File: src/rtl/systolic_collector.sv
// Result-row collector for the systolic array: buffers rows in a small FIFO,
// applies optional ReLU on write, and streams one word per beat with a per-matrix last flag.
module systolic_collector #(
    parameter int WIDTH = 16,
    parameter int DEPTH = 8,
    parameter int ROW_W = 8
) (
    input  logic                    clk,
    input  logic                    rst_n,
    input  logic                    clr,
    input  logic                    relu_en,
    input  logic [2:0]              cols,
    input  logic [ROW_W-1:0]        rows,
    input  logic signed [WIDTH-1:0] y0,
    input  logic signed [WIDTH-1:0] y1,
    input  logic signed [WIDTH-1:0] y2,
    input  logic signed [WIDTH-1:0] y3,
    input  logic signed [WIDTH-1:0] y4,
    input  logic signed [WIDTH-1:0] y5,
    input  logic                    in_valid,
    output logic signed [WIDTH-1:0] m_data,
    output logic                    m_valid,
    input  logic                    m_ready,
    output logic                    m_last,
    output logic                    full,
    output logic                    overflow
);
    localparam int AW = $clog2(DEPTH);
    localparam int CW = AW + 1;

    function automatic logic [WIDTH-1:0] relu(input logic signed [WIDTH-1:0] v,
                                              input logic en);
        return (en && v[WIDTH-1]) ? '0 : v;
    endfunction

    logic [5:0][WIDTH-1:0] mem [DEPTH];
    logic [AW-1:0]         wr_ptr;
    logic [AW-1:0]         rd_ptr;
    logic [CW-1:0]         count;
    logic [2:0]            col_idx;
    logic [ROW_W-1:0]      row_idx;
    logic [2:0]            cols_eff;
    logic [2:0]            cols_last;
    logic [ROW_W-1:0]      rows_eff;
    logic [ROW_W-1:0]      rows_last;
    logic                  push;
    logic                  accept;
    logic                  pop;
    logic                  last_col;
    logic                  last_row;

    always_comb begin
        cols_eff  = (cols == 3'd0 || cols == 3'd7) ? 3'd6 : cols;
        cols_last = cols_eff - 3'd1;
        rows_eff  = (rows == '0) ? ROW_W'(1) : rows;
        rows_last = rows_eff - ROW_W'(1);
    end

    assign m_valid = (count != '0);
    assign full    = (count == CW'(DEPTH));
    assign m_data  = m_valid ? mem[rd_ptr][col_idx] : '0;
    assign m_last  = m_valid && (col_idx == cols_last) && (row_idx == rows_last);

    // >= rather than == keeps the indices from running away if the config is changed mid-row.
    assign last_col = (col_idx >= cols_last);
    assign last_row = (row_idx >= rows_last);
    assign push     = in_valid && !full;
    assign accept   = m_valid && m_ready;
    assign pop      = accept && last_col;

    always_ff @(posedge clk) begin
        if (!rst_n) begin
            wr_ptr   <= '0;
            rd_ptr   <= '0;
            count    <= '0;
            col_idx  <= '0;
            row_idx  <= '0;
            overflow <= 1'b0;
        end else if (clr) begin
            wr_ptr   <= '0;
            rd_ptr   <= '0;
            count    <= '0;
            col_idx  <= '0;
            row_idx  <= '0;
            overflow <= 1'b0;
        end else begin
            if (push) wr_ptr <= wr_ptr + AW'(1);
            if (pop)  rd_ptr <= rd_ptr + AW'(1);
            case ({push, pop})
                2'b10:   count <= count + CW'(1);
                2'b01:   count <= count - CW'(1);
                default: ;
            endcase
            if (in_valid && full) overflow <= 1'b1;
            if (accept) begin
                if (last_col) begin
                    col_idx <= '0;
                    row_idx <= last_row ? '0 : row_idx + ROW_W'(1);
                end else begin
                    col_idx <= col_idx + 3'd1;
                end
            end
        end
    end

    // Row storage carries no reset; occupancy alone decides what is visible.
    always_ff @(posedge clk) begin
        if (rst_n && !clr && push)
            mem[wr_ptr] <= {relu(y5, relu_en), relu(y4, relu_en), relu(y3, relu_en),
                            relu(y2, relu_en), relu(y1, relu_en), relu(y0, relu_en)};
    end

endmodule
File: config.mk
export PLATFORM = asap7
export DESIGN_NAME = systolic_collector
export DESIGN_NICKNAME = d
export VERILOG_FILES = /design/src/rtl/systolic_collector.sv
export SDC_FILE = /design/constraint.sdc
export NUM_CORES = 1
export LEC_CHECK = 0
export BUFFER_PORTS_ARGS = -buffer_cell BUFx2_ASAP7_75t_R
export CAP_MARGIN = 20
export CORE_MARGIN = 2.5
export CORE_UTILIZATION = 45
export CORNER = TC
export DETAILED_ROUTE_END_ITERATION = 16
export PLACE_DENSITY = 0.65
export SETUP_SLACK_MARGIN = 50.0
export SLEW_MARGIN = 20
export SYNTH_ARGS = -nofsm -noshare
export SYNTH_HDL_FRONTEND = slang
export SYNTH_SLANG_ARGS = --single-unit
export TNS_END_PERCENT = 30
File: constraint.sdc
# times in ps, capacitances in fF
create_clock -name clk -period 295 [get_ports clk]
set_input_delay 14.75 -clock clk [delete_from_list [all_inputs] [get_ports clk]]
set_output_delay 14.75 -clock clk [all_outputs]
set_load 0.5 [all_outputs]
# After elaboration in Yosys (flattened, before gate mapping)
# Memory sizes are Yosys's and may differ from the RTL's. A register that Yosys moved wholly into a read port is not among the register bits.
# Cells that the tools add are included.
[totals]
in_bits = 113
output_inout_bits = 20
ff_bits = 22
mem_bits_rw = 768
memories = 1
[classes]
n_lt_le_gt_ge = 3
mux = 18
bitwise = 1
eq_ne = 6
add_sub_neg = 8
n_reduce_logical = 23
[mem_list]
columns = ["memory", "words", "width", "rd", "rd_ports_with_merged_regs", "write_ports", "line_no", "text"]
rows = [
  ["mem", 8, 96, 1, 1, 1, "36", "logic [5:0][WIDTH-1:0] mem [DEPTH];"],
]
[op_table]
columns = ["op", "n"]
rows = [
  ["$mux W16", 8],
  ["$bmux W16 S3", 1],
  ["$mux W8", 2],
  ["$logic_and A1 B1 Y1", 14],
  ["$mux W3", 4],
  ["$add A3 B1 Y3 const B", 3],
  ["$add A8 B1 Y8 const B", 1],
  ["$eq A8 B8 Y1", 1],
  ["$ge A8 B8 Y1", 1],
  ["$logic_not A8 Y1", 1],
  ["$pmux W4 S2", 1],
  ["$sub A8 B1 Y8 const B", 1],
  ["$add A4 B1 Y4 const B", 1],
  ["$eq A4 B4 Y1 const B", 1],
  ["$lt A3 B4 Y1 const B", 1],
  ["$reduce_bool A4 Y1", 1],
  ["$sub A4 B1 Y4 const B", 1],
  ["$eq A3 B3 Y1", 1],
  ["$eq A3 B3 Y1 const B", 1],
  ["$ge A3 B3 Y1", 1],
  ["$logic_not A3 Y1", 1],
  ["$sub A3 B1 Y3 const B", 1],
  ["$eq A2 B1 Y1 const B", 1],
  ["$eq A2 B2 Y1 const B", 1],
  ["other kinds (7)", 9],
]

# Depth between registers and ports, before layout
# Gate-level depths: netlist (run 1).
[logic_depth]
ltp_word = 8
ltp_mapped = 11
ltp_nobuf = 10

# Worst setup path after synthesis (run 1)
# No wires, ideal clock.
[synth_timing]
path_type = "register to register"
startpoint = "register count[0]"
endpoint = "register count[2]"
stages_incl_launch_ff = 11
t_arrival_ps = 316.3
path_buffers = 0
slack_ps = -38.5
synth_period_minus_slack_ps = 333.5
path_cell_list = "DFFHQNx1 > AND3x1 > AO21x1 > INVx1 > AOI211x1 > FAx1 > INVx1 > AOI211x1 > AO22x1 > XNOR2x2 > AND2x2"
[synth_via]
elab_chain_cells = 5
elab_cells_between_ends = 12
[synth_rtl]
columns = ["item", "line_no", "text"]
rows = [
  ["start, declared", "39", "logic [CW-1:0] count;"],
  ["start signal, assigned", "90", "2'b10: count <= count + CW'(1);"],
  ["start signal, assigned", "91", "2'b01: count <= count - CW'(1);"],
  ["$eq A4 B4 Y1 / $reduce_bool A4 Y1 (equally long branches)", "60, 59", ""],
  ["$logic_not A1 Y1 / $logic_and A1 B1 Y1 (equally long branches)", "67, 68", ""],
  ["$logic_and A1 B1 Y1 (on tied branches)", "67, 69", ""],
  ["$eq A2 B1 Y1 / $eq A2 B2 Y1 (equally long branches)", "89", "case ({push, pop})"],
  ["$pmux W4 S2 / $reduce_bool A2 Y1 (equally long branches)", "-", ""],
]
# Parallel ways exist; a longest one is shown, timed or not.
# A chain may end at the register's enable or synchronous reset.

==> metrics.csv, run 1 <==
stage,metric,value,unit
synth,post-synthesis average cell area,0.1254,µm²
clock_network,CTS tree,done,
cells_and_area,Final nets,5384,
run,maxcap violations,0,
sta,endpoints failing hold,0,
sta,TNS Setup,-30931,ps
worst_setup_path,Crit. End Element,output pin,
power_and_ir_drop,Comb pwr share,17.9,%
drt,drc violations,0,
power_and_ir_drop,Sw Share,24.93,%
synth,adder-cell share of the synthesized area,0.03713,%
clock_network,CTS Buf Count,45,
cells_and_area,multi-input logic area,302.4,µm²
cells_and_area,"commonest non-fill, non-tap cells in the layout","790 x DFFHQNx1, 683 x AO21x1, 456 x BUFx2",
global_routing,largest net degree at the start of global routing,58,
place,Detail Placement HPWL,9.055,mm
sta,fin crit share,176.3,%
drt,Detailed Routing Iterations Pass 1,4,
power_and_ir_drop,Clk pwr share,32.4,%
sta,RSZ-0062 raised after global routing,yes,
drt,Vias,42670,
floorplanning,Starting Density,45.60,%
sta,Final Max Tran Viols,0,
sta,Worst Tran Pin Value,154.3,ps
synth,yosys warns,1,
cells_and_area,layout cell share with drive strength beyond 1,48.43,%
clock_network,clk buf depth,3,
global_routing,vias in the first global route,36980,
floorplanning,Die ar.,1596,µm²
synth,netlist area before placement,549.7,µm²
synth,Simple-Gate Fraction of Synth Area,23.93,%
cells_and_area,Reg area,231.3,µm²
sta,final worst slack,-225.1,ps
power_and_ir_drop,Int Pwr,5.805,mW
synth,"Seq/Total Area, Yosys",42.06,%
synth,Mapped Nets,4499,
synth,xor and xnor area share after synthesis,0.6127,%
power_and_ir_drop,Static Leak,838.9,nW
worst_setup_path,Crit Path Max Fanout,12,
cells_and_area,# diodes,0,
synth,Post-Synthesis Cells,4385,
clock_network,Worst-Skew Late Latency,104,ps
floorplanning,Ports,133,
floorplanning,Core Region,1206,µm²
floorplanning,placement row count,128,
clock_network,CTS root buffer,BUFx8,
global_routing,first-pass GRT wire length,21.19,mm
power_and_ir_drop,Sw Pwr,1.928,mW
sta,Max-slew headroom,51.77,%
drt,Routed Antenna Nets,0,
global_routing,global route overflow,0,
synth,main combinational cell family by area after synthesis,compound AO/OA/AOI/OAI gates,
power_and_ir_drop,P per Cell Area,10890,nW/µm²
worst_setup_path,Setup CP Type,reg -> out,
cells_and_area,Finished Core Util,58.87,%
worst_setup_path,critical path data arrival time,505,ps
drt,wire length per cell,2.665,µm
place,I/O Buffers,132,
place,gpl congestion,0.5758,
synth,Yosys cell types,37,
sta,Peak Freq,1923,MHz
floorplanning,die width,39.95,µm
sta,Tmin final,520.1,ps
cells_and_area,area added between synthesis and finish,29.12,%
floorplanning,Die Height,39.95,µm
drt,initial drt markers,956,
power_and_ir_drop,Seq pwr share,49.7,%
synth,Compound-Gate Fraction of Synth Area,25.89,%
clock_network,CTS sink cnt,793,
min_path,hold crit path type,in -> reg,
worst_setup_path,reg2reg setup slack,-57,ps
outcome,status,"complete, but fails checks",
cells_and_area,most common library cell in the layout ignoring fill and taps,DFFHQNx1,
drt,average via count per standard cell,7.588,
clock_network,"Clk pin slew, worst setup/hold paths",21,ps
synth,Synth Register Bits,793,
sta,Final Skew,9.887,ps
outcome,failing checks,negative setup slack,
sta,Final setup violation count,804,
clock_network,H-tree levels,2,
drt,Routed WL,14.99,mm
worst_setup_path,crit start category,flop,
global_routing,GRT Util Overall,10.35,%
worst_setup_path,worst path required time,280,ps
sta,Hold WS,7.303,ps
cells_and_area,Fill cells,5975,
power_and_ir_drop,Max rail drop VDD,5769,µV
==> logic make-up after synthesis <==
family | Yosys count
xor gates and xnor gates | 21
AOI/OAI and AO/OA | 1412
buffers and inverters | 662
adders and majority gates | 1
and+or+nand+nor | 1496
DFF | 793
==> final timing paths <==
| check | from | endpoint | cells past startpoint |
|---|---|---|---|
| max | flop | m_data[7] | 11 |
| min | y4[7] | mem[1][71] | 6 |
| max reg2reg | count[2] | mem[0][17] | 10 |
| min reg2reg | mem[6][89] | mem[6][89] | 2 |
==> stage by stage <==
stage / std cells / cell area (µm²) / setup WS (ps) / power, mW
2_1_floorplan: 4385 / 568.8 / -24.37 / 4.860
3_3_place_gp: 5071 / 613.7 / -105.6 / 5.107
3_5_place_dp: 5071 / 613.7 / -105.3 / 5.112
4_1_cts: 5548 / 684.8 / -224.6 / 7.673
5_1_grt: 5624 / 709.8 / -236.7 / 7.892
6_report: 5624 / 709.8 / -225.1 / 7.733
==> layout make-up <==
type	count	share of cell area [%]
clock buffers	70	2.559
clock inverters	10	0.3020
inverters	312	1.945
multi-input cells	2932	42.61
flip-flops and latches	793	32.59
well taps	321	1.319
repair buffers	1186	18.68
==> routing by layer <==
layer  track usage (%)  wire, µm  up-vias
M1                   -         -    16340
M2               25.15      5771    23640
M3               21.16      7197     2486
M4               2.306      1733      203
M5               1.415       280        2
M6                   0         3        0
M7                   0         0        -
==> critical path, cell delays in order, from the launching register on <==
cell and delay, ps:
DFFHQNx3 72, BUFx6f 25, BUFx10 28, BUFx12f 28, NAND2x1 10, OA211x2 37
OR3x1 28, OA211x2 37, OA21x2 25, OR3x1 34, OA211x2 40, BUFx2 21
==> synth_stat cells (all sizes together) <==
master | count | area share [%]
AND3 | 35 | 0.57
OA211 | 353 | 7.5
AO21 | 685 | 11
OR4 | 6 | 0.11
BUF | 350 | 5.0
OR5 | 4 | 0.088
AO221 | 1 | 0.027
OA222 | 1 | 0.032
OR2 | 6 | 0.095
OAI21 | 81 | 1.7
NAND3 | 3 | 0.088
DFFHQN | 793 | 42
AOI21 | 4 | 0.085
FA | 1 | 0.037
OA21 | 257 | 4.8
AOI211 | 5 | 0.16
NOR2 | 583 | 9.3
XNOR2 | 11 | 0.32
OR3 | 145 | 2.3
AO211 | 1 | 0.042
INV | 312 | 2.5
XOR2 | 10 | 0.29
NAND2 | 495 | 7.9
AND2 | 215 | 3.4
AND5 | 1 | 0.021
AND4 | 1 | 0.019
OA31 | 3 | 0.12
NOR3 | 2 | 0.058
AOI22 | 1 | 0.027
AO33 | 16 | 0.42
AO32 | 1 | 0.021
AO22 | 3 | 0.072
==> power groups by stage <==
stage | logic (mW) | clock network (mW) | registers, mW
floorplan | 0.950 | 0 | 3.91
global placement | 1.19 | 0 | 3.91
detailed placement | 1.20 | 0 | 3.91
CTS | 1.33 | 2.51 | 3.83
global route | 1.44 | 2.60 | 3.85
finish | 1.38 | 2.51 | 3.85
==> registers in the layout, summed over array words and instances (netlist names), named ones only <==
name / count
col_idx: 3
count: 4
mem: 768
overflow: 1
rd_ptr: 3
row_idx: 8
wr_ptr: 3
==> repair_timing <==
action,4_1_cts,5_1_grt
cloned,44,43
resized for setup,341,287
pin swaps,13,17
hold buffers,324,0
endpoints found under the setup margin,808,809
hold endpoints to repair,786,0
setup buffers,29,33
(Power assumes the default switching activity.)
==> inputs of run 2 (changes only) <==
--- a/config.mk
+++ b/config.mk
@@ -11,6 +11,7 @@
 export CORE_UTILIZATION = 45
 export CORNER = TC
 export DETAILED_ROUTE_END_ITERATION = 16
+export MAX_ROUTING_LAYER = M5
 export PLACE_DENSITY = 0.65
 export SETUP_SLACK_MARGIN = 50.0
 export SLEW_MARGIN = 20
==> run 2 against run 1 <==
Effect of this change:
- the flow still finishes with violations (negative setup slack)
- critical path depth is the same
- die area unchanged
- non-clock buffer count is 52 higher
- clock-buffer cell count is 1 higher
- worst setup slack improved by 5.7 ps
- clock skew up 0.70 ps
- first-iteration DRC count up 3.2%
- routed wire length increased by 3.7%
- hold slack better by 2.5 ps
- sequential cell count stayed put
- via count rose by 1.8%
- critical endpoint is now m_data[2]
- highest routed layer is now M5
==> metrics.csv, run 2 (synthesized netlist as in run 1, its figures left out) <==
stage,metric,value,unit,change
floorplanning,Die Height,39.95,µm,unchanged
clock_network,clk buf depth,3,,unchanged
power_and_ir_drop,Clk pwr share,32.4,%,about the same
cells_and_area,design area,723.6,µm²,was 709.8 µm²
sta,RSZ-0062 raised after global routing,yes,,unchanged
clock_network,CTS tree,done,,unchanged
floorplanning,Core Region,1206,µm²,unchanged
place,I/O Buffers,132,,unchanged
drt,wire length per cell,2.737,µm,was 2.665 µm
worst_setup_path,CP max stage cell,DFFHQNx3,,unchanged
sta,Final Skew,10.58,ps,was 9.887 ps
min_path,Hold Startpoint,y1[7],,was y4[7]
power_and_ir_drop,Int Pwr,5.824,mW,was 5.805 mW
drt,Detailed Routing Iterations Pass 1,5,,was 4
global_routing,global route overflow,0,,unchanged
sta,Final setup violation count,801,,was 804
worst_setup_path,reg2reg end,count[2],,was mem[0][17]
worst_setup_path,worst reg-to-reg path cell count,12,,was 10
sta,Max-slew headroom,65.88,%,was 51.77%
run,maxcap violations,0,,unchanged
global_routing,vias in the first global route,36970,,was 36980
worst_setup_path,RR Startpoint,col_idx[1],,was count[2]
floorplanning,Die ar.,1596,µm²,unchanged
clock_network,Worst-Skew Late Latency,105,ps,was 104 ps
min_path,Hold EP,mem[2][23],,was mem[1][71]
power_and_ir_drop,Max rail drop VDD,5696,µV,was 5769 µV
sta,TNS Setup,-29179,ps,was -30931 ps
sta,endpoints failing hold,0,,unchanged
worst_setup_path,Crit Path Max Fanout,8,,was 12
floorplanning,Starting Density,45.60,%,unchanged
drt,Vias,43430,,was 42670
place,Detail Placement HPWL,8.963,mm,was 9.055 mm
global_routing,first-pass GRT wire length,21.53,mm,was 21.19 mm
floorplanning,placement row count,128,,unchanged
worst_setup_path,Setup CP Type,reg -> out,,unchanged
clock_network,CTS root buffer,BUFx8,,unchanged
cells_and_area,layout cell share with drive strength beyond 1,49.98,%,was 48.43%
cells_and_area,largest reg by FF count,mem,,unchanged
min_path,worst hold stages,6,,unchanged
worst_setup_path,critical-path cell list,BUFx12f -> BUFx12f -> BUFx12f -> BUFx12f -> OA211x2 -> OR3x1 -> AND3x1 -> OA21x2 -> OR3x1 -> OA211x2 -> BUFx3,,was BUFx6f -> BUFx10 -> BUFx12f -> NAND2x1 -> OA211x2 -> OR3x1 -> OA211x2 -> OA21x2 -> OR3x1 -> OA211x2 -> BUFx2
drt,Routed WL,15.54,mm,was 14.99 mm
floorplanning,Ports,133,,unchanged
cells_and_area,max reg flops,768,,unchanged
worst_setup_path,CP most frequent cell,BUFx12f,,was OA211x2
cells_and_area,largest registers,"mem (768), row_idx (8), count (4)",,unchanged
cells_and_area,most common library cell in the layout ignoring fill and taps,DFFHQNx1,,unchanged
power_and_ir_drop,Sw Pwr,1.940,mW,was 1.928 mW
min_path,hold crit path type,in -> reg,,unchanged
clock_network,H-tree levels,2,,unchanged
power_and_ir_drop,Static Leak,875.4,nW,was 838.9 nW
sta,Peak Freq,1944,MHz,was 1923 MHz
drt,initial drt markers,987,,was 956
power_and_ir_drop,Seq pwr share,49.6,%,was 49.7%
worst_setup_path,critical path data arrival time,500,ps,was 505 ps
cells_and_area,Final nets,5438,,was 5384
power_and_ir_drop,P per Cell Area,10730,nW/µm²,was 10890 nW/µm²
worst_setup_path,"Largest stage delay, worst path",79,ps,was 72 ps
floorplanning,die width,39.95,µm,unchanged
clock_network,CTS Buf Count,45,,unchanged
cells_and_area,area added between synthesis and finish,31.63,%,was 29.12%
cells_and_area,# diodes,0,,unchanged
outcome,status,"complete, but fails checks",,unchanged
drt,average via count per standard cell,7.647,,was 7.588
worst_setup_path,worst path required time,280,ps,about the same
cells_and_area,"commonest non-fill, non-tap cells in the layout","790 x DFFHQNx1, 684 x AO21x1, 452 x BUFx2",,"was 790 x DFFHQNx1, 683 x AO21x1, 456 x BUFx2"
power_and_ir_drop,Comb pwr share,18.0,%,was 17.9%
sta,final worst slack,-219.5,ps,was -225.1 ps
sta,Final Max Tran Viols,0,,unchanged
place,placed inst area,614.0,µm²,was 613.7 µm²
drt,Routed Antenna Nets,0,,unchanged
place,gpl congestion,0.6186,,was 0.5758
clock_network,CTS sink cnt,793,,unchanged
drt,drc violations,0,,unchanged
sta,Tmin final,514.5,ps,was 520.1 ps
outcome,failing checks,negative setup slack,,unchanged
cells_and_area,Finished Core Util,60.02,%,was 58.87%
worst_setup_path,crit start category,flop,,unchanged
global_routing,largest net degree at the start of global routing,43,,was 58
clock_network,"Clk pin slew, worst setup/hold paths",18,ps,was 21 ps
power_and_ir_drop,Sw Share,24.99,%,was 24.93%
sta,Worst Tran Pin Value,109.2,ps,was 154.3 ps
global_routing,GRT Util Overall,13.70,%,was 10.35%
worst_setup_path,Crit. End Element,output pin,,unchanged
worst_setup_path,reg2reg setup slack,-68,ps,was -57 ps
sta,fin crit share,174.4,%,was 176.3%
[run 2: timing repair]
action,CTS,global route
setup endpoints to repair,808,809
endpoints found under the hold margin,785,0
hold buffers,326,0
gates resized for setup,461,293
gates cloned,60,57
setup buffers,33,54
pin swaps,35,67
[run 2: area by class of cell]
| cell class | count | area [µm²] |
|---|---|---|
| clock buffer | 71 | 18.31 |
| clock inverter | 10 | 1.662 |
| fill | 5846 | 482.0 |
| inverter | 312 | 13.81 |
| multi-input combinational | 2934 | 306.0 |
| sequential | 793 | 231.3 |
| tap | 321 | 9.360 |
| timing repair buffer | 1238 | 143.2 |
[run 2: worst max-delay path by stage]
stage / startpoint / end / cells after the start
global route: flop / m_data[2] / 11
finish: flop / m_data[2] / 11
floorplan: flop / m_data[0] / 9
global placement: flop / m_data[5] / 9
detailed placement: flop / m_data[14] / 10
CTS: flop / m_data[2] / 12
[run 2: metrics by stage]
stage	instances	power, mW	setup WS (ps)	hold slack, ps
after floorplan	4385	4.860	-24.37	39.42
after global placement	5068	5.107	-106.5	60.16
after detailed placement	5068	5.112	-106.7	60.46
after CTS	5568	7.700	-221.7	0.4082
after global routing	5679	7.921	-231.8	0.6735
final	5679	7.765	-219.5	9.815
[run 2: per-layer routing]
metal  wire (µm)  global-route usage [%]
M2          5879                   25.64
M3          7515                   21.40
M4          1843                   2.410
M5           303                   1.526
M6             0                       -
M7             0                       -
[run 2: power by group through the flow]
| stage | registers (mW) | clock network (mW) | logic [mW] |
|---|---|---|---|
| after CTS | 3.84 | 2.52 | 1.34 |
| after detailed placement | 3.91 | 0 | 1.20 |
| after floorplan | 3.91 | 0 | 0.950 |
| after global routing | 3.86 | 2.61 | 1.45 |
| final | 3.85 | 2.52 | 1.40 |
| after global placement | 3.91 | 0 | 1.19 |
[run 2: critical path, delay by kind of cell, from the launching register on]
family / cells / cell delay (ps)
compound gates: 3 / 103
buf+inv: 5 / 114
simple gates: 3 / 85
flops: 1 / 79
